This run uses the ASAP7 PDK with modified .lib files. The gates' delay, capacitance and power values were changed, so the results differ from those of the original ASAP7. The other PDK files (.lef, .gds, wire RC) are unchanged.

[src/rtl/pipe_ifid_queue.sv]
// pipe_ifid_queue
//   Decoupling queue between the IF and ID stages of the pipelined CPU. It
//   replaces a bare IF/ID register. Up to DEPTH fetched {inst, pc4} pairs are
//   buffered so that stalls on the ID side do not lose fetched instructions.
//   A redirect (flush) or reset empties the queue on the next rising edge.
//
//   Optional feature: define IFID_BYPASS_EN to let an instruction pass
//   straight from IF to ID in the same cycle when the queue is empty.
//
// Ports
//   clock     in   pipeline clock, all state updates on the rising edge
//   reset     in   synchronous active-high reset (same effect as flush)
//   if_valid  in   IF presents a fetched instruction
//   if_inst   in   fetched instruction
//   if_pc4    in   PC+4 of the fetched instruction
//   flush     in   redirect taken; discard all contents
//   id_ready  in   ID accepts the head entry this cycle
//   id_valid  out  head entry valid
//   id_inst   out  head instruction, 0 (NOP) when not valid
//   id_pc4    out  head PC+4, 0 when not valid
//   wpcir     out  PC write enable, 1 = IF may advance (queue not full)
//   fq_count  out  current occupancy, 0..DEPTH
module pipe_ifid_queue #(
  parameter int DEPTH = 2,
  localparam int AW   = $clog2(DEPTH)
) (
  input  logic          clock,
  input  logic          reset,
  input  logic          if_valid,
  input  logic [31:0]   if_inst,
  input  logic [31:0]   if_pc4,
  input  logic          flush,
  input  logic          id_ready,
  output logic          id_valid,
  output logic [31:0]   id_inst,
  output logic [31:0]   id_pc4,
  output logic          wpcir,
  output logic [AW:0]   fq_count
);

  localparam logic [AW:0] FULL_CNT = (AW+1)'(DEPTH);

  logic [63:0]   mem [DEPTH];
  logic [AW-1:0] rd_ptr;
  logic [AW-1:0] wr_ptr;
  logic [AW:0]   count;

  logic full;
  logic empty;
  logic push;
  logic pop;

  assign full  = (count == FULL_CNT);
  assign empty = (count == '0);

`ifdef IFID_BYPASS_EN
  // Bypass presents the IF instruction directly while the queue is empty.
  // If ID takes it in that same cycle it is never written into storage.
  logic bypass;
  assign bypass = empty & if_valid & ~flush & ~reset;
  assign push   = if_valid & ~full & ~flush & ~(bypass & id_ready);
`else
  assign push   = if_valid & ~full & ~flush;
`endif

  // Pops only ever drain storage; id_ready while empty is ignored.
  assign pop = ~empty & id_ready & ~flush;

  assign wpcir    = ~full;
  assign fq_count = count;

  always_comb begin
    id_valid = ~empty;
    id_inst  = '0;
    id_pc4   = '0;
    if (!empty) begin
      {id_inst, id_pc4} = mem[rd_ptr];
    end
`ifdef IFID_BYPASS_EN
    if (bypass) begin
      id_valid = 1'b1;
      id_inst  = if_inst;
      id_pc4   = if_pc4;
    end
`endif
  end

  // Storage is deliberately not cleared by reset or flush; the pointers and
  // count alone define which entries are live.
  always_ff @(posedge clock) begin
    if (push && !reset) begin
      mem[wr_ptr] <= {if_inst, if_pc4};
    end
  end

  always_ff @(posedge clock) begin
    if (reset || flush) begin
      rd_ptr <= '0;
      wr_ptr <= '0;
      count  <= '0;
    end else begin
      if (push) begin
        wr_ptr <= wr_ptr + 1'b1;
      end
      if (pop) begin
        rd_ptr <= rd_ptr + 1'b1;
      end
      case ({push, pop})
        2'b10:   count <= count + 1'b1;
        2'b01:   count <= count - 1'b1;
        default: count <= count;
      endcase
    end
  end

endmodule

[config.mk]
export PLATFORM = asap7
export DESIGN_NAME = pipe_ifid_queue
export DESIGN_NICKNAME = d
export VERILOG_FILES = /design/src/rtl/pipe_ifid_queue.sv
export SDC_FILE = /design/constraint.sdc
export NUM_CORES = 1
export LEC_CHECK = 0
export BUFFER_PORTS_ARGS = -buffer_cell BUFx2_ASAP7_75t_R
export CAP_MARGIN = 20
export CORE_MARGIN = 1.5
export CORE_UTILIZATION = 50
export CORNER = WC
export DETAILED_ROUTE_END_ITERATION = 7
export GPL_TIMING_DRIVEN = 0
export PLACE_DENSITY_LB_ADDON = 0.2
export SLEW_MARGIN = 20
export SYNTH_ARGS = -nofsm -noshare
export SYNTH_HDL_FRONTEND = slang
export SYNTH_SLANG_ARGS = --single-unit
export WC_NLDM_LIB_FILES = /design/modified/asap7sc7p5t_AO_RVT_SS_nldm_211120.lib /design/modified/asap7sc7p5t_INVBUF_RVT_SS_nldm_220122.lib /design/modified/asap7sc7p5t_OA_RVT_SS_nldm_211120.lib /design/modified/asap7sc7p5t_SIMPLE_RVT_SS_nldm_211120.lib /design/modified/asap7sc7p5t_SEQ_RVT_SS_nldm_220123.lib
[constraint.sdc]
# times in ps, capacitances in fF
create_clock -name clock -period 515 [get_ports clock]
set_input_delay 154.5 -clock clock [delete_from_list [all_inputs] [get_ports clock]]
set_output_delay 154.5 -clock clock [all_outputs]
set_load 1 [all_outputs]
[asap7_excerpts/config.mk]
# Excerpt of asap7/config.mk
# The design's config.mk overrides what is set with ?=.
export DONT_USE_CELLS          = *x1p*_ASAP7* *xp*_ASAP7*
export DONT_USE_CELLS          += SDF* ICG*
export IO_PLACER_H             ?= M4
export IO_PLACER_V             ?= M5
export MIN_ROUTING_LAYER       ?= M2
export MIN_CLK_ROUTING_LAYER   ?= M4
export MAX_ROUTING_LAYER       ?= M7
[asap7_excerpts/tech.lef]
# Excerpt of asap7/lef/asap7_tech_1x_201209.lef
LAYER M2
  TYPE ROUTING ;
  DIRECTION HORIZONTAL ;
  WIDTH 0.018 ;
  PITCH 0.045 0.036 ;
END M2
LAYER M3
  TYPE ROUTING ;
  DIRECTION VERTICAL ;
  PITCH 0.036 ;
  WIDTH 0.018 ;
END M3
LAYER M4
  TYPE ROUTING ;
  DIRECTION HORIZONTAL ;
  PITCH 0.048 ;
  WIDTH 0.024 ;
END M4
LAYER M5
  TYPE ROUTING ;
  DIRECTION VERTICAL ;
  PITCH 0.048 ;
  WIDTH 0.024 ;
END M5
LAYER M6
  TYPE ROUTING ;
  DIRECTION HORIZONTAL ;
  PITCH 0.064 ;
  WIDTH 0.032 ;
END M6
LAYER M7
  TYPE ROUTING ;
  DIRECTION VERTICAL ;
  PITCH 0.064 ;
  WIDTH 0.032 ;
  TYPE ROUTING ;
  DIRECTION VERTICAL ;
END M7
# Excerpt of asap7/lef/asap7sc7p5t_28_R_1x_220121a.lef
SITE asap7sc7p5t
  CLASS CORE ;
  SIZE 0.054 BY 0.270 ;
END asap7sc7p5t
[asap7_excerpts/setRC.tcl]
# Excerpt of asap7/setRC.tcl
# kohm/um and fF/um, for estimates until the routed wires are extracted.
set_layer_rc -layer M2 -resistance 4.62311E-02 -capacitance 1.84542E-01
set_layer_rc -layer M3 -resistance 3.63251E-02 -capacitance 1.53955E-01
set_layer_rc -layer M4 -resistance 2.03083E-02 -capacitance 1.89434E-01
set_layer_rc -layer M5 -resistance 1.93005E-02 -capacitance 1.71593E-01
set_layer_rc -layer M6 -resistance 1.18619E-02 -capacitance 1.76146E-01
set_layer_rc -layer M7 -resistance 1.25311E-02 -capacitance 1.47030E-01
set_wire_rc -signal -resistance 3.23151E-02 -capacitance 1.73323E-01
set_wire_rc -clock -resistance 5.13971E-02 -capacitance 1.44549E-01
[asap7_excerpts/modified/cells.lib]
/* modified .lib: these are not the original PDK's values */
/* Excerpt of the modified library that the flow read. Cells: for some kinds of gate, the type with
   the most instances after synthesis (run 1). It also covers part of the worst setup path after
   synthesis (run 1). Some of that path's arcs have their delay table, with only the index points
   near the path's slews and loads. Of an arc's conditions, only those that set its delay on the
   path are kept. The other tables are samples, cut to their first index points. Units and nominal
   conditions, the same in each file, are given once. Other cells, attributes and tables are
   omitted. */
/* /design/modified/asap7sc7p5t_AO_RVT_SS_nldm_211120.lib (modified) */
library (asap7sc7p5t_AO_RVT_SS_nldm_211120) {
  delay_model : table_lookup;
  capacitive_load_unit (1,ff);
  leakage_power_unit : "1pW";
  time_unit : "1ps";
  voltage_unit : "1V";
  input_threshold_pct_fall : 50;
  input_threshold_pct_rise : 50;
  nom_voltage : 0.63;
  output_threshold_pct_fall : 50;
  output_threshold_pct_rise : 50;
  slew_lower_threshold_pct_fall : 10;
  slew_lower_threshold_pct_rise : 10;
  slew_upper_threshold_pct_fall : 90;
  slew_upper_threshold_pct_rise : 90;
  lu_table_template (delay_template_7x7_x1) {
    variable_1 : input_net_transition;
    variable_2 : total_output_net_capacitance;
  }
  cell (AO21x1_ASAP7_75t_R) {
    area : 0.08748;
    leakage_power () {
      value : 1276.46;
    }
    pin (Y) {
      direction : output;
      function : "(A1 * A2) + (B)";
      timing () {
        related_pin : "A1";
        timing_sense : positive_unate;
        timing_type : combinational;
        cell_rise (delay_template_7x7_x1) {
          index_1 ("5, 10, 20");
          index_2 ("0.72, 1.44");
          values ( \
            "25.021, 30.3453", \
            "26.3014, 31.6289", \
            "28.7779, 34.0706" \
          );
        }
      }
    }
    pin (A1) {
      direction : input;
      capacitance : 0.514506;
    }
    pin (A2) {
      direction : input;
      capacitance : 0.528252;
    }
    pin (B) {
      direction : input;
      capacitance : 0.529141;
    }
  }
}
/* /design/modified/asap7sc7p5t_INVBUF_RVT_SS_nldm_220122.lib (modified) */
library (asap7sc7p5t_INVBUF_RVT_SS_nldm_211120) {
  lu_table_template (delay_template_7x7_x1) {
    variable_1 : input_net_transition;
    variable_2 : total_output_net_capacitance;
  }
  cell (BUFx2_ASAP7_75t_R) {
    area : 0.0729;
    leakage_power () {
      value : 2131.07;
    }
    pin (Y) {
      direction : output;
      function : "A";
      timing () {
        related_pin : "A";
        timing_sense : positive_unate;
        timing_type : combinational;
        cell_fall (delay_template_7x7_x1) {
          index_1 ("10, 20, 40");
          index_2 ("1.44, 2.88, 5.76");
          values ( \
            "40.7857, 47.2244, 58.2204", \
            "45.8122, 52.2737, 63.255", \
            "55.585, 62.0572, 72.9949" \
          );
        }
      }
    }
    pin (A) {
      direction : input;
      capacitance : 0.43559;
    }
  }
  cell (BUFx3_ASAP7_75t_R) {
    area : 0.08748;
    pin (Y) {
      direction : output;
      function : "A";
      timing () {
        related_pin : "A";
        timing_sense : positive_unate;
        timing_type : combinational;
        cell_rise (delay_template_7x7_x1) {
          index_1 ("10, 20, 40");
          index_2 ("1.44, 2.88, 5.76, 11.52");
          values ( \
            "32.5049, 37.7297, 47.0484, 64.6361", \
            "37.7289, 42.9192, 52.2249, 69.8065", \
            "47.0496, 52.2996, 61.5635, 79.1326" \
          );
        }
      }
    }
    pin (A) {
      direction : input;
      capacitance : 0.505428;
    }
  }
  cell (INVx1_ASAP7_75t_R) {
    area : 0.04374;
    leakage_power () {
      value : 487.939;
    }
    pin (Y) {
      direction : output;
      function : "!A";
      timing () {
        related_pin : "A";
        timing_sense : negative_unate;
        timing_type : combinational;
        cell_rise (delay_template_7x7_x1) {
          index_1 ("5, 10, 20");
          index_2 ("0.72, 1.44");
          values ( \
            "11.1284, 16.3781", \
            "13.1102, 18.3961", \
            "17.0352, 22.4323" \
          );
        }
      }
    }
    pin (A) {
      direction : input;
      capacitance : 0.457225;
    }
  }
}
/* /design/modified/asap7sc7p5t_OA_RVT_SS_nldm_211120.lib (modified) */
library (asap7sc7p5t_OA_RVT_SS_nldm_211120) {
  lu_table_template (delay_template_7x7_x1) {
    variable_1 : input_net_transition;
    variable_2 : total_output_net_capacitance;
  }
  power_lut_template (power_template_7x7_x1) {
    variable_1 : input_transition_time;
    variable_2 : total_output_net_capacitance;
  }
  cell (OA211x2_ASAP7_75t_R) {
    area : 0.11664;
    leakage_power () {
      value : 1257.04;
    }
    pin (Y) {
      direction : output;
      function : "(A1 * B * C) + (A2 * B * C)";
      timing () {
        related_pin : "B";
        timing_sense : positive_unate;
        timing_type : combinational;
        when : "(A1 * A2 * C)";
        cell_fall (delay_template_7x7_x1) {
          index_1 ("20, 40");
          index_2 ("1.44, 2.88, 5.76");
          values ( \
            "56.9958, 63.1563, 72.8256", \
            "63.9499, 70.1063, 79.8223" \
          );
        }
      }
      internal_power () {
        related_pin : "C";
        when : "(!A1 * A2 * B)";
        rise_power (power_template_7x7_x1) {
          index_1 ("5, 10, 20");
          index_2 ("1.44, 2.88");
          values ( \
            "0.073544, 0.0754713", \
            "0.0731983, 0.0751312", \
            "0.0725893, 0.0746757" \
          );
        }
      }
    }
    pin (A1) {
      direction : input;
      capacitance : 0.334863;
    }
    pin (A2) {
      direction : input;
      capacitance : 0.356238;
    }
    pin (B) {
      direction : input;
      capacitance : 0.270057;
    }
    pin (C) {
      direction : input;
      capacitance : 0.277615;
    }
  }
}
/* /design/modified/asap7sc7p5t_SIMPLE_RVT_SS_nldm_211120.lib (modified) */
library (asap7sc7p5t_SIMPLE_RVT_SS_nldm_211120) {
  lu_table_template (delay_template_7x7_x1) {
    variable_1 : input_net_transition;
    variable_2 : total_output_net_capacitance;
  }
  power_lut_template (power_template_7x7_x1) {
    variable_1 : input_transition_time;
    variable_2 : total_output_net_capacitance;
  }
  cell (AND2x2_ASAP7_75t_R) {
    area : 0.08748;
    leakage_power () {
      value : 1874.52;
    }
    pin (Y) {
      direction : output;
      function : "(A * B)";
      timing () {
        related_pin : "A";
        timing_sense : positive_unate;
        timing_type : combinational;
        cell_rise (delay_template_7x7_x1) {
          index_1 ("5, 10, 20");
          index_2 ("1.44, 2.88, 5.76");
          values ( \
            "29.4649, 35.3729, 45.7787", \
            "30.9497, 36.8548, 47.2679", \
            "33.6774, 39.5641, 49.974" \
          );
        }
      }
    }
    pin (A) {
      direction : input;
      capacitance : 0.366947;
    }
    pin (B) {
      direction : input;
      capacitance : 0.402118;
    }
  }
  cell (NAND2x1_ASAP7_75t_R) {
    area : 0.08748;
    leakage_power () {
      value : 775.124;
    }
    pin (Y) {
      direction : output;
      function : "(!A) + (!B)";
      timing () {
        related_pin : "B";
        timing_sense : negative_unate;
        timing_type : combinational;
        cell_fall (delay_template_7x7_x1) {
          index_1 ("40, 80");
          index_2 ("1.44, 2.88, 5.76");
          values ( \
            "27.8723, 37.6279, 53.544", \
            "36.2467, 49.7366, 69.6861" \
          );
        }
      }
      internal_power () {
        related_pin : "B";
        rise_power (power_template_7x7_x1) {
          index_1 ("5, 10, 20");
          index_2 ("0.72, 1.44, 2.88");
          values ( \
            "0.0805137, 0.083032, 0.084864", \
            "0.077207, 0.0803603, 0.0825443", \
            "0.0746392, 0.0763402, 0.0795241" \
          );
        }
      }
    }
    pin (A) {
      direction : input;
      capacitance : 0.869405;
    }
    pin (B) {
      direction : input;
      capacitance : 0.868977;
    }
  }
  cell (NOR2x1_ASAP7_75t_R) {
    area : 0.08748;
    leakage_power () {
      value : 1190.23;
    }
    pin (Y) {
      direction : output;
      function : "(!A * !B)";
      timing () {
        related_pin : "A";
        timing_sense : negative_unate;
        timing_type : combinational;
        cell_rise (delay_template_7x7_x1) {
          index_1 ("5, 10, 20");
          index_2 ("0.72, 1.44, 2.88");
          values ( \
            "17.0125, 22.6857, 33.9081", \
            "19.0037, 24.7189, 35.9874", \
            "22.4507, 28.2086, 39.5457" \
          );
        }
      }
    }
    pin (A) {
      direction : input;
      capacitance : 0.817978;
    }
    pin (B) {
      direction : input;
      capacitance : 0.831419;
    }
  }
  cell (OR3x1_ASAP7_75t_R) {
    area : 0.08748;
    leakage_power () {
      value : 949.375;
    }
    pin (Y) {
      direction : output;
      function : "(A) + (B) + (C)";
      timing () {
        related_pin : "A";
        timing_sense : positive_unate;
        timing_type : combinational;
        cell_rise (delay_template_7x7_x1) {
          index_1 ("5, 10");
          index_2 ("0.72, 1.44, 2.88");
          values ( \
            "20.9834, 26.2992, 36.4855", \
            "22.8856, 28.2276, 38.4618" \
          );
        }
      }
    }
    pin (A) {
      direction : input;
      capacitance : 0.466802;
    }
    pin (B) {
      direction : input;
      capacitance : 0.434268;
    }
    pin (C) {
      direction : input;
      capacitance : 0.43471;
    }
  }
  cell (XOR2x2_ASAP7_75t_R) {
    area : 0.16038;
    leakage_power () {
      value : 3390.28;
    }
    pin (Y) {
      direction : output;
      function : "(A * !B) + (!A * B)";
      timing () {
        related_pin : "A";
        timing_sense : positive_unate;
        timing_type : combinational;
        when : "!B";
        cell_rise (delay_template_7x7_x1) {
          index_1 ("5, 10, 20");
          index_2 ("1.44, 2.88");
          values ( \
            "37.5801, 44.5261", \
            "39.2371, 46.1683", \
            "42.0916, 49.0226" \
          );
        }
      }
    }
    pin (A) {
      direction : input;
      capacitance : 0.652386;
    }
    pin (B) {
      direction : input;
      capacitance : 0.69389;
    }
  }
}
/* /design/modified/asap7sc7p5t_SEQ_RVT_SS_nldm_220123.lib (modified) */
library (asap7sc7p5t_SEQ_RVT_SS_nldm_220123) {
  lu_table_template (delay_template_7x7) {
    variable_1 : input_net_transition;
    variable_2 : total_output_net_capacitance;
  }
  power_lut_template (passive_power_template_7x1) {
    variable_1 : input_transition_time;
  }
  cell (DFFHQNx1_ASAP7_75t_R) {
    area : 0.2916;
    leakage_power () {
      value : 2707.49;
    }
    pin (QN) {
      direction : output;
      function : "IQN";
      timing () {
        related_pin : "CLK";
        timing_sense : non_unate;
        timing_type : rising_edge;
        cell_rise (delay_template_7x7) {
          index_1 ("5, 10");
          index_2 ("0.72, 1.44");
          values ( \
            "75.7829, 84.1882", \
            "77.7706, 86.1702" \
          );
        }
      }
    }
    pin (CLK) {
      direction : input;
      capacitance : 0.37071;
      internal_power () {
        when : "(!D * !QN)";
        fall_power (passive_power_template_7x1) {
          index_1 ("5, 10, 20");
          values ( \
            "0.248216, 0.247059, 0.244806" \
          );
        }
      }
    }
    pin (D) {
      direction : input;
      capacitance : 0.435523;
    }
    ff (IQN,IQNN) {
      clocked_on : "CLK";
      next_state : "!D";
    }
  }
}
# results with the modified .lib
; Yosys cells after proc, flatten, opt, wreduce, memory -nomap -nowiden
; Memory sizes are Yosys's and may differ from the RTL's. A register that Yosys moved wholly into a read port is not among the register bits.
; Index checks and enable logic that the tools add are counted.
[word_totals]
regBits = 4
latchBits = 0
ram_bits = 128
mem_bits_ro = 0
inputBits = 69
out_inout_bits = 68
elab_cells = 30
n_memories = 1
[mem_list]
columns = memory, words, word_bits, rd, rd_ports_with_merged_regs, wr, line
row1 = mem, 2, 64, 1, 1, 1, 43  ; logic [63:0] mem [DEPTH];
[classes]
addsub = 4
n_mul = 0
n_div = 0
order_cmp = 0
n_eq_ne = 3
shifts = 0
muxes = 7
n_bitwise = 7
reduce_logical = 5
[ops]
columns = op, count
row1 = $mux W32, 2
row2 = $and A1 B1 Y1, 4
row3 = $eq A2 B2 Y1 const B, 2
row4 = $mux W1, 4
row5 = $pmux W2 S2, 1
row6 = $not A1 Y1, 3
row7 = $add A1 B1 Y1 const B, 2
row8 = $add A2 B1 Y2 const B, 1
row9 = $eq A2 B1 Y1 const B, 1
row10 = $logic_not A2 Y1, 1
row11 = $reduce_bool A2 Y1, 1
row12 = $sub A2 B1 Y2 const B, 1
row13 = $logic_and A1 B1 Y1, 1
row14 = $logic_not A1 Y1, 1
row15 = $logic_or A1 B1 Y1, 1

; Depth between registers and ports, before layout
; Gate-level depths: netlist (run 1).
[depth]
depth_word = 7
mapped_depth = 8
depth_no_buf = 4

; Worst setup path before layout (run 1)
; No wires, ideal clock.
[synth_timing]
kind = reg-to-output
from = register count[0], in the netlist fq_count[0]
to = output id_inst[0]
arrival_ps = 380.5
slack_ps = -20.0
stages_incl_launch_ff = 7
path_cell_list = DFFHQNx1 > BUFx3 > NAND2x1 > BUFx2 > BUFx2 > OA211x2 > BUFx2
[synth_between]
elab_chain_len = 2
[synth_rtl]
columns = item, line
row1 = start: declaration, 46  ; logic [AW:0] count;
row2 = start signal: assignment, 109  ; 2'b10: count <= count + 1'b1;
row3 = start signal: assignment, 110  ; 2'b01: count <= count - 1'b1;
row4 = start signal: assignment, 111  ; default: count <= count;
row5 = $logic_not A2 Y1, 54  ; assign empty = (count == '0);
row6 = $mux W32, 76  ; if (!empty) begin
row7 = end: declaration, 35  ; output logic [31:0] id_inst,
; Every way passes these cells.

; Use of the excerpt's cells after synthesis (run 1)
[synth_cells_by_type]
columns = lib_cell, count, area_um2
row1 = DFFHQNx1, 133, 38.783
row2 = NAND2x1, 130, 11.372
row3 = BUFx2, 99, 7.217
row4 = BUFx3, 68, 5.949
row5 = OA211x2, 66, 7.698
row6 = AO21x1, 66, 5.774
row7 = INVx1, 66, 2.887
row8 = AND2x2, 6, 0.525
row9 = NOR2x1, 2, 0.175
row10 = OR3x1, 2, 0.175
row11 = XOR2x2, 1, 0.160
row12 = other types (11), 159, 18.502
row13 = all cells, 798, 99.217

; Slew, load and delay along the worst setup path after synthesis (run 1)
; No wires, ideal clock.
[synth_launch]
kind = reg-to-output
launch_clk_at_ps = 0.0
[synth_path_arcs]
columns = lib_cell, pins, edge_in_out, in_slew_ps, output_load_fF, cell_delay_ps, out_arrival_ps
row1 = DFFHQNx1, CLK->QN, rise->rise, 0.0, 0.51, 71.3, 71.3
row2 = BUFx3, A->Y, rise->rise, 27.3, 5.58, 55.0, 126.3
row3 = NAND2x1, B->Y, rise->fall, 45.5, 1.74, 31.2, 157.5
row4 = BUFx2, A->Y, fall->fall, 35.3, 3.93, 63.8, 221.3
row5 = BUFx2, A->Y, fall->fall, 37.6, 2.66, 59.9, 281.2
row6 = OA211x2, B->Y, fall->fall, 29.4, 0.44, 56.0, 337.1
row7 = BUFx2, A->Y, fall->fall, 19.2, 1.00, 43.4, 380.5
[synth_path_end]
arrival_ps = 380.5
t_required_ps = 360.5
slack_ps = -20.0

# results with the modified .lib
==> reports/results.tsv, run 1 <==
stage	metric	value	unit
worst_setup_path	crit_path_max_fanout	10	
route	route.vias.total	6756	
power_and_ir_drop	powerDensity	4440	nW/um2
synth	synth-xor-area-share	0.00162	
worst_setup_path	end_kind	output port	
sta	drv_slew	0	
floorplan	start_util	0.513	
floorplan	core-area	193	um2
clock_network	root_buffer	BUFx4	
route	wire_per_inst	2.00	um
worst_setup_path	r2r_cells	10	
worst_setup_path	critPathBufInv	4	
clock_network	cts_sinks	133	
power_and_ir_drop	pwr-share-seq	0.403	
synth	ys_warn_count	1	
placement	place.port_buffers	135	
final_layout	fill_cells	1050	
clock_network	cts_made_buffers	17	
global_routing	grt_first_pass_wirelength	3140	um
global_routing	grt_usage	0.0850	
synth	yosys.area_share.simple	0.126	
sta	tightestPinTransition	121	ps
route	drc	0	
synth	synth.distinct_cells	22	
worst_setup_path	slowest_delay	108	ps
synth	ys_seq_area_frac	0.391	
placement	pre_cts_ws	-91.4	ps
clock_network	path_clk_slew	32	ps
power_and_ir_drop	p_sw	185	uW
global_routing	grt_max_degree	17	
floorplan	pin_count	137	
global_routing	gr-total-overflow	0	
worst_setup_path	crit_chain	BUFx6f -> BUFx12f -> NAND2x1 -> OA211x2 -> BUFx2 -> BUFx2	
flow_run	drv_cap	0	
route	highest_layer	M5	
worst_setup_path	slowest_stage	DFFHQNx1	
synth	synthTopCellsByArea	DFFHQNx1 (39%), NAND2x1 (11%), OA211x2 (7.8%)	
power_and_ir_drop	combPwrFrac	0.238	
route	first_iter_violations	143	
sta	fin_worst_skew	8.80	ps
sta	fin_crit_sh	1.38	
synth	synth_top_area_cell	DFFHQNx1	
floorplan	die_w	17.1	um
synth	synth_fa_ha_area_frac	0	
floorplan	die_h	17.1	um
worst_setup_path	critical_path_class	flip-flop to output port	
worst_setup_path	cp_num_cells	6	
worst_setup_path	crit_family	buffers and inverters	
synth	synthCells	798	
clock_network	cts_tree	done	
power_and_ir_drop	p_leak	1.80	uW
floorplan	row_count	51	
final_layout	nets	983	
floorplan	die-area	292	um2
route	wl	2060	um
synth	synth_nets	867	
synth	synth_seq_cells	133	
synth	syn_area_per_cell	0.124	um2
route	wl_m4	185	um
run_status	violations	negative setup slack	
sta	layout_setup_ws	-196	ps
sta	maxSlewHeadroom	0.621	
worst_setup_path	cp_common_cell	BUFx2	
run_status	outcome	finished with violations	
power_and_ir_drop	clkPwrFrac	0.359	
clock_network	htree_num_levels	4	
sta	rsz0062_at_grt	yes	
route	drt-m2-wl	820	um
route	dr.pass1.iters	4	
sta	period_needed	711	ps
power_and_ir_drop	sw_frac_of_total	0.335	
synth	synth_compound_area_frac	0.284	
final_layout	final_common_cell	DFFHQNx1	
sta	setup_viol	127	
final_layout	antenna_cells	0	
synth	synth_top_cell_area_share	0.391	
worst_hold_path	hp-class	input pin to flip-flop	
sta	finalHoldViolCount	0	
worst_setup_path	critPathRequiredTime	361	ps
sta	tns	-13689	ps
power_and_ir_drop	vdd.ir_drop.worst	1.77	mV
global_routing	grt_pass1_vias	6490	
worst_hold_path	hold_depth	2	
worst_setup_path	cp-start-kind	flip-flop	
final_layout	areaGrowthSynthToFinish	25.0	%
power_and_ir_drop	p_int	365	uW
route	ant_nets	0	
final_layout	final_cell_mix	DFFHQNx1 (133), BUFx2 (124), BUFx3 (89)	
worst_setup_path	worstPathArrival	556	ps
final_layout	drive_above_1_share	0.556	
sta	fmax	1410	MHz
clock_network	clk_path_buf_depth	2	
route	vias_per_cell	6.57	
clock_network	clk_latency	167	ps
synth	synth_comb_area_leader	compound AO/OA/AOI/OAI gates	
placement	gp_congestion	0.544	
route	dr_wl_m3	966	um
synth	synthesis.area	99.2	um2
placement	hpwlAfterDp	1400	um
## repair_timing
item,CTS,global route
setup buffers,10,15
resized for setup,103,169
endpoints found under the hold margin,0,0
cloned,0,10
hold buffers,0,0
pin swaps,1,1
setup endpoints to repair,68,196
## cells in the mapped netlist
| master | n |
|---|---|
| BUFx12f | 6 |
| AO211x2 | 1 |
| BUFx4f | 7 |
| OR3x1 | 2 |
| INVx2 | 2 |
| XOR2x2 | 1 |
| AO21x1 | 66 |
| AND3x1 | 2 |
| BUFx5 | 5 |
| DFFHQNx1 | 133 |
| NOR2x1 | 2 |
| AND2x2 | 6 |
| BUFx6f | 3 |
| OA21x2 | 66 |
| BUFx3 | 68 |
| NAND2x1 | 130 |
| OA211x2 | 66 |
| AND4x1 | 1 |
| AOI21x1 | 65 |
| BUFx2 | 99 |
| INVx1 | 66 |
| AO221x1 | 1 |
## stage by stage
| stage | instance area, um2 | power (uW) | util | instances | hold WS, ps |
|---|---|---|---|---|---|
| detailed placement | 112 | 363 | 0.580 | 1035 | 111 |
| finish | 124 | 551 | 0.642 | 1029 | 24.9 |
| global placement | 112 | 361 | 0.580 | 1035 | 111 |
| floorplan | 99.3 | 337 | - | 798 | 109 |
| CTS | 122 | 564 | 0.629 | 1077 | 19.5 |
| global route | 124 | 576 | 0.642 | 1029 | 12.2 |
## worst reg2reg max path: stages, from the launching register on
cell	delay [ps]
DFFHQNx1	108
BUFx3	58
BUFx6f	43
BUFx6f	41
BUFx12f	36
AO211x2	57
BUFx6f	58
BUFx3	48
BUFx12f	43
NAND2x2	23
OA21x2	34
## logic make-up after synthesis
logic type | after synthesis
compound gates | 265
xor+xnor | 1
flops | 133
buf+inv | 256
simple gates | 143
## cell type report
type | instances | area (um2) | area share
Buffer | 121 | 14.1 | 0.114
Clock buffer | 25 | 4.90 | 0.0395
Clock inverter | 7 | 0.627 | 0.00505
Inverter | 68 | 3.06 | 0.0247
Multi-Input combinational cell | 409 | 44.1 | 0.356
Sequential cell | 133 | 38.8 | 0.313
Tap cell | 102 | 2.97 | 0.0240
Timing Repair Buffer | 164 | 15.5 | 0.125
## power by group through the flow
stage / Clock, uW / Sequential (uW) / Combinational, uW
after floorplan: 0 / 216 / 121
after global placement: 0 / 219 / 143
after detailed placement: 0 / 219 / 144
after CTS: 199 / 215 / 149
after global routing: 209 / 225 / 142
final: 198 / 222 / 131
## metal layers
metal,vias to the layer above,track usage
M7,-,0
M6,0,0
M5,0,0.0303
M4,82,0.0334
M3,329,0.157
M2,3624,0.197
M1,2721,-
## registers in the layout (all words and copies together), names as in the netlist, named ones only
name and count:
mem 128, fq_count 2, rd_ptr 1, wr_ptr 1
## path summary, 6_finish.rpt
| check | slack [ps] | end | startpoint |
|---|---|---|---|
| setup / recovery | -196 | id_inst[18] | flip-flop |
| setup reg to reg | -56 | mem[1][59] | fq_count[0] |
| hold / removal | 25 | mem[0][30] | if_pc4[30] |
| hold reg to reg | 105 | mem[1][62] | mem[1][62] |
No activity file was read; power rests on OpenSTA's default activity.
==> inputs of run 2 (changes only) <==
--- a/config.mk
+++ b/config.mk
@@ -8,10 +8,9 @@
 export BUFFER_PORTS_ARGS = -buffer_cell BUFx2_ASAP7_75t_R
 export CAP_MARGIN = 20
 export CORE_MARGIN = 1.5
-export CORE_UTILIZATION = 50
+export CORE_UTILIZATION = 45
 export CORNER = WC
 export DETAILED_ROUTE_END_ITERATION = 7
-export GPL_TIMING_DRIVEN = 0
 export PLACE_DENSITY_LB_ADDON = 0.2
 export SLEW_MARGIN = 20
 export SYNTH_ARGS = -nofsm -noshare
# results with the modified .lib
==> run 2 against run 1 <==
Effect of this change:
- the run still ends with negative setup slack unresolved
- non-clock buffer count is 117 lower
- total power is 2.6% lower
- combinational power is 15% lower
- first-iteration DRC count is 28% lower
- clock-buffer cell count is 2 higher
- wire length is 5.7% lower
- fmax is 5.9% higher
- cell area is 14% lower
- clock power is 5% higher
- critical path depth is 2 lower
- via count is 7.4% lower
- worst hold slack better by 1.3 ps
- critical path type unchanged
- highest routed layer unchanged
==> reports/results.tsv, run 2 (synthesized netlist as in run 1, its figures left out) <==
stage	metric	value	unit	change
final_layout	utilization	0.495		was 0.642
route	vias_per_cell	6.81		was 6.57
power_and_ir_drop	power	537	uW	was 551 uW
final_layout	drive_above_1_share	0.428		was 0.556
worst_hold_path	min_to	mem[0][58]		was mem[0][30]
clock_network	clk_latency	167	ps	about the same
sta	layout_setup_ws	-156	ps	was -196 ps
power_and_ir_drop	p_int	362	uW	was 365 uW
floorplan	die_h	17.8	um	was 17.1 um
placement	gp_congestion	0.545		was 0.544
run_status	violations	negative setup slack		unchanged
sta	fmax	1490	MHz	was 1410 MHz
global_routing	gr-total-overflow	0		unchanged
final_layout	largest_reg_flops	128		unchanged
global_routing	grt_first_pass_wirelength	3050	um	was 3140 um
worst_setup_path	r2r_slack	44	ps	was -56 ps
power_and_ir_drop	p_leak	1.24	uW	was 1.80 uW
route	dr_wl_m3	897	um	was 966 um
worst_setup_path	worstReg2RegEnd	mem[0][19]		was mem[1][59]
power_and_ir_drop	clkPwrFrac	0.388		was 0.359
clock_network	cts_made_buffers	17		unchanged
worst_setup_path	worstPathArrival	517	ps	was 556 ps
clock_network	root_buffer	BUFx4		unchanged
sta	period_needed	671	ps	was 711 ps
clock_network	path_clk_slew	31	ps	was 32 ps
worst_hold_path	worstHoldStart	if_inst[26]		was if_pc4[30]
placement	hpwlAfterDp	1350	um	was 1400 um
final_layout	antenna_cells	0		unchanged
floorplan	row_count	54		was 51
final_layout	final_cell_mix	BUFx2 (132), DFFHQNx1 (131), NAND2x1 (127)		was DFFHQNx1 (133), BUFx2 (124), BUFx3 (89)
floorplan	start_util	0.460		was 0.513
sta	finalHoldViolCount	0		unchanged
floorplan	die-area	319	um2	was 292 um2
final_layout	areaGrowthSynthToFinish	7.58	%	was 25.0%
worst_setup_path	crit_chain	BUFx12f -> NAND2x1 -> OA211x2 -> BUFx2		was BUFx6f -> BUFx12f -> NAND2x1 -> OA211x2 -> BUFx2 -> BUFx2
clock_network	cts_sinks	133		unchanged
sta	fin_crit_sh	1.30		was 1.38
final_layout	final_common_cell	BUFx2		was DFFHQNx1
worst_setup_path	slowest_delay	155	ps	was 108 ps
placement	place.port_buffers	136		was 135
final_layout	fill_cells	1117		was 1050
sta	tightestPinTransition	180	ps	was 121 ps
clock_network	clk_path_buf_depth	2		unchanged
route	drc	0		unchanged
floorplan	core-area	216	um2	was 193 um2
route	first_iter_violations	103		was 143
floorplan	pin_count	137		unchanged
sta	fin_worst_skew	8.47	ps	was 8.80 ps
power_and_ir_drop	combPwrFrac	0.209		was 0.238
power_and_ir_drop	pwr-share-seq	0.403		about the same
worst_hold_path	hp-class	input pin to flip-flop		unchanged
sta	maxSlewHeadroom	0.437		was 0.621
worst_setup_path	r2r_start	fq_count[0]		unchanged
final_layout	nets	866		was 983
clock_network	htree_num_levels	4		unchanged
route	wire_per_inst	2.11	um	was 2.00 um
worst_setup_path	slowest_stage	DFFHQNx3		was DFFHQNx1
final_layout	regMostFlops	mem		unchanged
route	wl_m4	199	um	was 185 um
route	dr.pass1.iters	4		unchanged
global_routing	grt_usage	0.0741		was 0.0850
clock_network	cts_tree	done		unchanged
route	ant_nets	0		unchanged
run_status	outcome	finished with violations		unchanged
sta	setup_viol	68		was 127
worst_setup_path	r2r_cells	7		was 10
route	wl	1940	um	was 2060 um
worst_setup_path	crit_path_max_fanout	30		was 10
global_routing	grt_max_degree	37		was 17
worst_hold_path	hold_depth	2		unchanged
power_and_ir_drop	powerDensity	5030	nW/um2	was 4440 nW/um2
sta	rsz0062_at_grt	yes		unchanged
route	route.vias.total	6254		was 6756
power_and_ir_drop	vdd.ir_drop.worst	1.92	mV	was 1.77 mV
global_routing	grt_pass1_vias	5983		was 6490
worst_setup_path	cp-start-kind	flip-flop		unchanged
worst_setup_path	end_kind	output port		unchanged
worst_setup_path	critical_path_class	flip-flop to output port		unchanged
sta	drv_slew	0		unchanged
flow_run	drv_cap	0		unchanged
power_and_ir_drop	p_sw	174	uW	was 185 uW
floorplan	die_w	17.8	um	was 17.1 um
route	drt-m2-wl	755	um	was 820 um
worst_setup_path	critPathRequiredTime	361	ps	about the same
power_and_ir_drop	sw_frac_of_total	0.324		was 0.335
## run 2: area by class of cell
cell class	count	area (um2)	share of cell area
well taps	108	3.15	0.0295
clock buffers	27	5.53	0.0518
clock inverters	5	0.437	0.00410
repair buffers	168	14.7	0.138
multi-input cells	409	41.0	0.384
flip-flops and latches	133	38.8	0.364
inverters	68	3.06	0.0287
## run 2: critical path, delay by kind of cell (launching register included)
kind	cells	cell delay, ps
compound gates	1	41
flops	1	155
simple gates	1	28
buf+inv	2	116
## run 2: how the worst max path moves through the flow
stage	slack, ps	endpoint	cells after the start
3_3_place_gp	29	id_pc4[31]	4
2_1_floorplan	-2	id_inst[0]	6
4_1_cts	-159	id_pc4[8]	4
5_1_grt	-180	id_pc4[31]	4
3_5_place_dp	28	id_pc4[8]	4
6_report	-156	id_inst[14]	4
## run 2: power by group through the flow
stage                     logic (uW)  registers (uW)  clock network (uW)
after floorplan                  121             216                   0
after CTS                        113             216                 212
final                            112             216                 208
after global placement           108             220                   0
after global routing             122             220                 221
after detailed placement         111             221                   0
## run 2: per-layer routing
layer  global-route usage  up-vias  part of all wire
M7                      0        -                 0
M1                      -     2487                 -
M4                 0.0379       95              0.10
M5                 0.0275        0             0.044
M2                  0.158     3334              0.39
M6                      0        0                 0
M3                  0.141      338              0.46
## run 2: through the flow
| stage | hold WS [ps] | cells | TNS [ps] | instance area [um2] | setup slack (ps) |
|---|---|---|---|---|---|
| after floorplan | 109 | 798 | -63.8 | 99.3 | -2.13 |
| after global placement | 105 | 879 | 0 | 98.8 | 29.3 |
| after detailed placement | 104 | 879 | 0 | 98.8 | 27.6 |
| after CTS | 19.7 | 918 | -10062 | 106 | -159 |
| after global routing | 9.92 | 918 | -11398 | 107 | -180 |
| final | 26.2 | 918 | -9797 | 107 | -156 |
## run 2: repair_timing
action,CTS,global route
pin swaps,2,2
hold buffers,0,0
gates cloned,2,0
setup endpoints to repair,68,68
hold endpoints to repair,0,0
setup buffers,6,1
gates resized for setup,22,12
==> inputs of run 3 (changes only) <==
--- a/config.mk
+++ b/config.mk
@@ -5,6 +5,7 @@
 export SDC_FILE = /design/constraint.sdc
 export NUM_CORES = 1
 export LEC_CHECK = 0
+export ABC_AREA = 1
 export BUFFER_PORTS_ARGS = -buffer_cell BUFx2_ASAP7_75t_R
 export CAP_MARGIN = 20
 export CORE_MARGIN = 1.5
# results with the modified .lib
==> run 3 against run 2 <==
Effect of this change:
- the run still ends with negative setup slack unresolved
- flip-flop and latch count did not move
- wire length rose by 6.8%
- global-route usage rose by 0.58 points
- area after synthesis fell by 1.6%
- non-clock buffer count rose by 6
- die area fell by 1.3%
- via count rose by 8.4%
- register-to-register slack got worse by 30 ps
- combinational power fell by 11%
- critical path type unchanged
- critical endpoint is now id_pc4[12]
==> reports/results.tsv, run 3 <==
stage	metric	value	unit	change
global_routing	grt_max_degree	69		was 37
route	route.vias.total	6778		was 6254
synth	synthCells	808		was 798
route	ant_nets	0		unchanged
final_layout	final_cell_mix	BUFx2 (133), INVx1 (132), DFFHQNx1 (132)		was BUFx2 (132), DFFHQNx1 (131), NAND2x1 (127)
synth	synth_seq_cells	133		unchanged
synth	synthesis.area	97.7	um2	was 99.2 um2
synth	synth_commonest_cells	INVx1 (134), DFFHQNx1 (133), AO21x1 (102), BUFx2 (80), OAI21x1 (69)		was DFFHQNx1 (133), NAND2x1 (130), BUFx2 (99), BUFx3 (68)
final_layout	regMostFlops	mem		unchanged
floorplan	start_util	0.456		was 0.460
global_routing	grt_usage	0.0799		was 0.0741
sta	finalHoldViolCount	0		unchanged
synth	ys_seq_area_frac	0.397		was 0.391
clock_network	htree_num_levels	4		unchanged
sta	layout_setup_ws	-155	ps	was -156 ps
global_routing	grt_first_pass_wirelength	3290	um	was 3050 um
sta	fin_worst_skew	9.97	ps	was 8.47 ps
sta	timing.hold.ws	19.6	ps	was 26.2 ps
power_and_ir_drop	pwr-share-seq	0.391		was 0.403
worst_setup_path	r2r_start	fq_count[1]		was fq_count[0]
worst_setup_path	r2r_cells	9		was 7
floorplan	die-area	314	um2	was 319 um2
power_and_ir_drop	clkPwrFrac	0.404		was 0.388
placement	place.port_buffers	136		unchanged
sta	tns	-9411	ps	was -9797 ps
power_and_ir_drop	vdd.ir_drop.worst	1.57	mV	was 1.92 mV
sta	drv_slew	0		unchanged
global_routing	grt_pass1_vias	6491		was 5983
global_routing	gr-total-overflow	0		unchanged
power_and_ir_drop	p_sw	156	uW	was 174 uW
floorplan	die_h	17.7	um	was 17.8 um
clock_network	root_buffer	BUFx4		unchanged
route	drc	0		unchanged
floorplan	die_w	17.7	um	was 17.8 um
clock_network	cts_made_buffers	17		unchanged
run_status	violations	negative setup slack		unchanged
power_and_ir_drop	powerDensity	4390	nW/um2	was 5030 nW/um2
clock_network	clk_latency	166	ps	was 167 ps
worst_setup_path	cp-start-kind	flip-flop		unchanged
sta	maxSlewHeadroom	0.559		was 0.437
final_layout	nets	944		was 866
sta	setup_viol	68		unchanged
floorplan	core-area	214	um2	was 216 um2
worst_setup_path	end_kind	output port		unchanged
worst_setup_path	critPathRequiredTime	361	ps	about the same
flow_run	drv_cap	0		unchanged
floorplan	row_count	54		unchanged
synth	syn_area_per_cell	0.121	um2	was 0.124 um2
sta	tightestPinTransition	141	ps	was 180 ps
route	first_iter_violations	129		was 103
synth	yosysMostFrequentCell	INVx1		was DFFHQNx1
synth	ys_warn_count	1		unchanged
power_and_ir_drop	power	484	uW	was 537 uW
route	wire_per_inst	2.08	um	was 2.11 um
synth	ys.flop_type	DFFHQNx1		unchanged
synth	synthTopCellsByArea	DFFHQNx1 (40%), AO21x1 (9.1%), OAI21x1 (8.2%)		was DFFHQNx1 (39%), NAND2x1 (11%), OA211x2 (7.8%)
final_layout	largest_reg_flops	128		unchanged
power_and_ir_drop	p_leak	1.33	uW	was 1.24 uW
sta	period_needed	670	ps	was 671 ps
worst_hold_path	worstHoldStart	if_inst[19]		was if_inst[26]
clock_network	cts_tree	done		unchanged
clock_network	clk_path_buf_depth	2		unchanged
placement	hpwlAfterDp	1440	um	was 1350 um
sta	fin_crit_sh	1.30		about the same
worst_setup_path	crit_path_max_fanout	68		was 30
synth	synth_top_area_cell	DFFHQNx1		unchanged
final_layout	fill_cells	1173		was 1117
power_and_ir_drop	sw_frac_of_total	0.322		was 0.324
worst_hold_path	min_to	mem[0][51]		was mem[0][58]
worst_setup_path	worstReg2RegEnd	mem[0][41]		was mem[0][19]
worst_hold_path	hold_depth	3		was 2
floorplan	pin_count	137		unchanged
synth	synth_nets	877		was 867
clock_network	cts_sinks	133		unchanged
final_layout	antenna_cells	0		unchanged
placement	gp_congestion	0.540		was 0.545
synth	async_flop_share	0		unchanged
worst_setup_path	worstPathArrival	515	ps	was 517 ps
sta	fmax	1490	MHz	about the same
worst_setup_path	r2r_slack	14	ps	was 44 ps
synth	synth_top_cell_area_share	0.397		was 0.391
final_layout	drive_above_1_share	0.351		was 0.428
route	dr.pass1.iters	4		unchanged
clock_network	path_clk_slew	32	ps	was 31 ps
sta	rsz0062_at_grt	yes		unchanged
worst_hold_path	hp-class	input pin to flip-flop		unchanged
route	wl	2070	um	was 1940 um
run_status	outcome	finished with violations		unchanged
worst_setup_path	critical_path_class	flip-flop to output port		unchanged
final_layout	areaGrowthSynthToFinish	12.9	%	was 7.58%
synth	synth.distinct_cells	23		was 22
power_and_ir_drop	combPwrFrac	0.205		was 0.209
route	vias_per_cell	6.81		about the same
power_and_ir_drop	p_int	327	uW	was 362 uW
final_layout	final_common_cell	BUFx2		unchanged
==> run 3: cell types whose count changed after synthesis, moves of 36 or more <==
cell | previous run | this run
OA21x2 | 66 | 2
OAI21x1 | 0 | 69
BUFx3 | 68 | 22
NAND2x1 | 130 | 65
INVx1 | 66 | 134
AOI21x1 | 65 | 3
AO21x1 | 66 | 102
AND3x1 | 2 | 64
==> run 3: critical path, stage by stage (launching register included) <==
cell	delay (ps)
DFFHQNx3	134
BUFx16f	84
NAND2x1	36
OA211x2	42
BUFx2	39
==> run 3: cell families after synthesis <==
group,synth area share
XOR/XNOR,0.00328
buffers and inverters,0.184
AO/OA/AOI/OAI,0.283
AND/OR/NAND/NOR,0.132
flip-flops,0.397
==> run 3: final cells by class <==
cell class                      instances  area, um2  area share
Multi-Input combinational cell        412       41.0       0.372
Tap cell                              108       3.15      0.0286
Clock inverter                          7      0.846     0.00767
Timing Repair Buffer                  174       15.3       0.139
Inverter                              137       6.28      0.0570
Clock buffer                           25       4.84      0.0439
Sequential cell                       133       38.8       0.352
==> run 3: worst max-delay path by stage <==
| stage | endpoint |
|---|---|
| final | id_pc4[12] |
| after global routing | id_pc4[17] |
| after CTS | id_pc4[4] |
| after detailed placement | id_pc4[12] |
| after global placement | id_pc4[12] |
| after floorplan | id_inst[0] |
==> run 3: power by group through the flow <==
stage	Combinational (uW)	Sequential [uW]	Clock (uW)
CTS	99.9	189	199
detailed placement	97.4	194	0
finish	99.3	189	196
global placement	95.1	194	0
floorplan	83.2	191	0
global route	107	191	207
==> run 3: timing repair <==
| item | in CTS | in global routing |
|---|---|---|
| setup buffers | 7 | 3 |
| gates cloned | 2 | 0 |
| pin swaps | 2 | 2 |
| resized for setup | 34 | 2 |
| hold buffers | 0 | 0 |
| setup endpoints to repair | 68 | 68 |
==> run 3: routing by layer <==
metal,GRT usage,share of wire,up-vias,wire length [um]
M7,0,0,-,0
M6,0,0,0,0
M5,0.0262,0.036,0,75
M4,0.0267,0.096,85,198
M3,0.156,0.47,387,975
M2,0.181,0.40,3603,820
M1,-,-,2703,-
==> run 3: stage by stage <==
step                worst slack (ps)   util  instances  instance area, um2
floorplan                      -2.58      -        808                97.9
global placement               -9.49  0.479        954                 103
detailed placement             -15.1  0.479        954                 103
CTS                             -158  0.514        995                 110
global route                    -180  0.515        996                 110
finish                          -155  0.515        996                 110
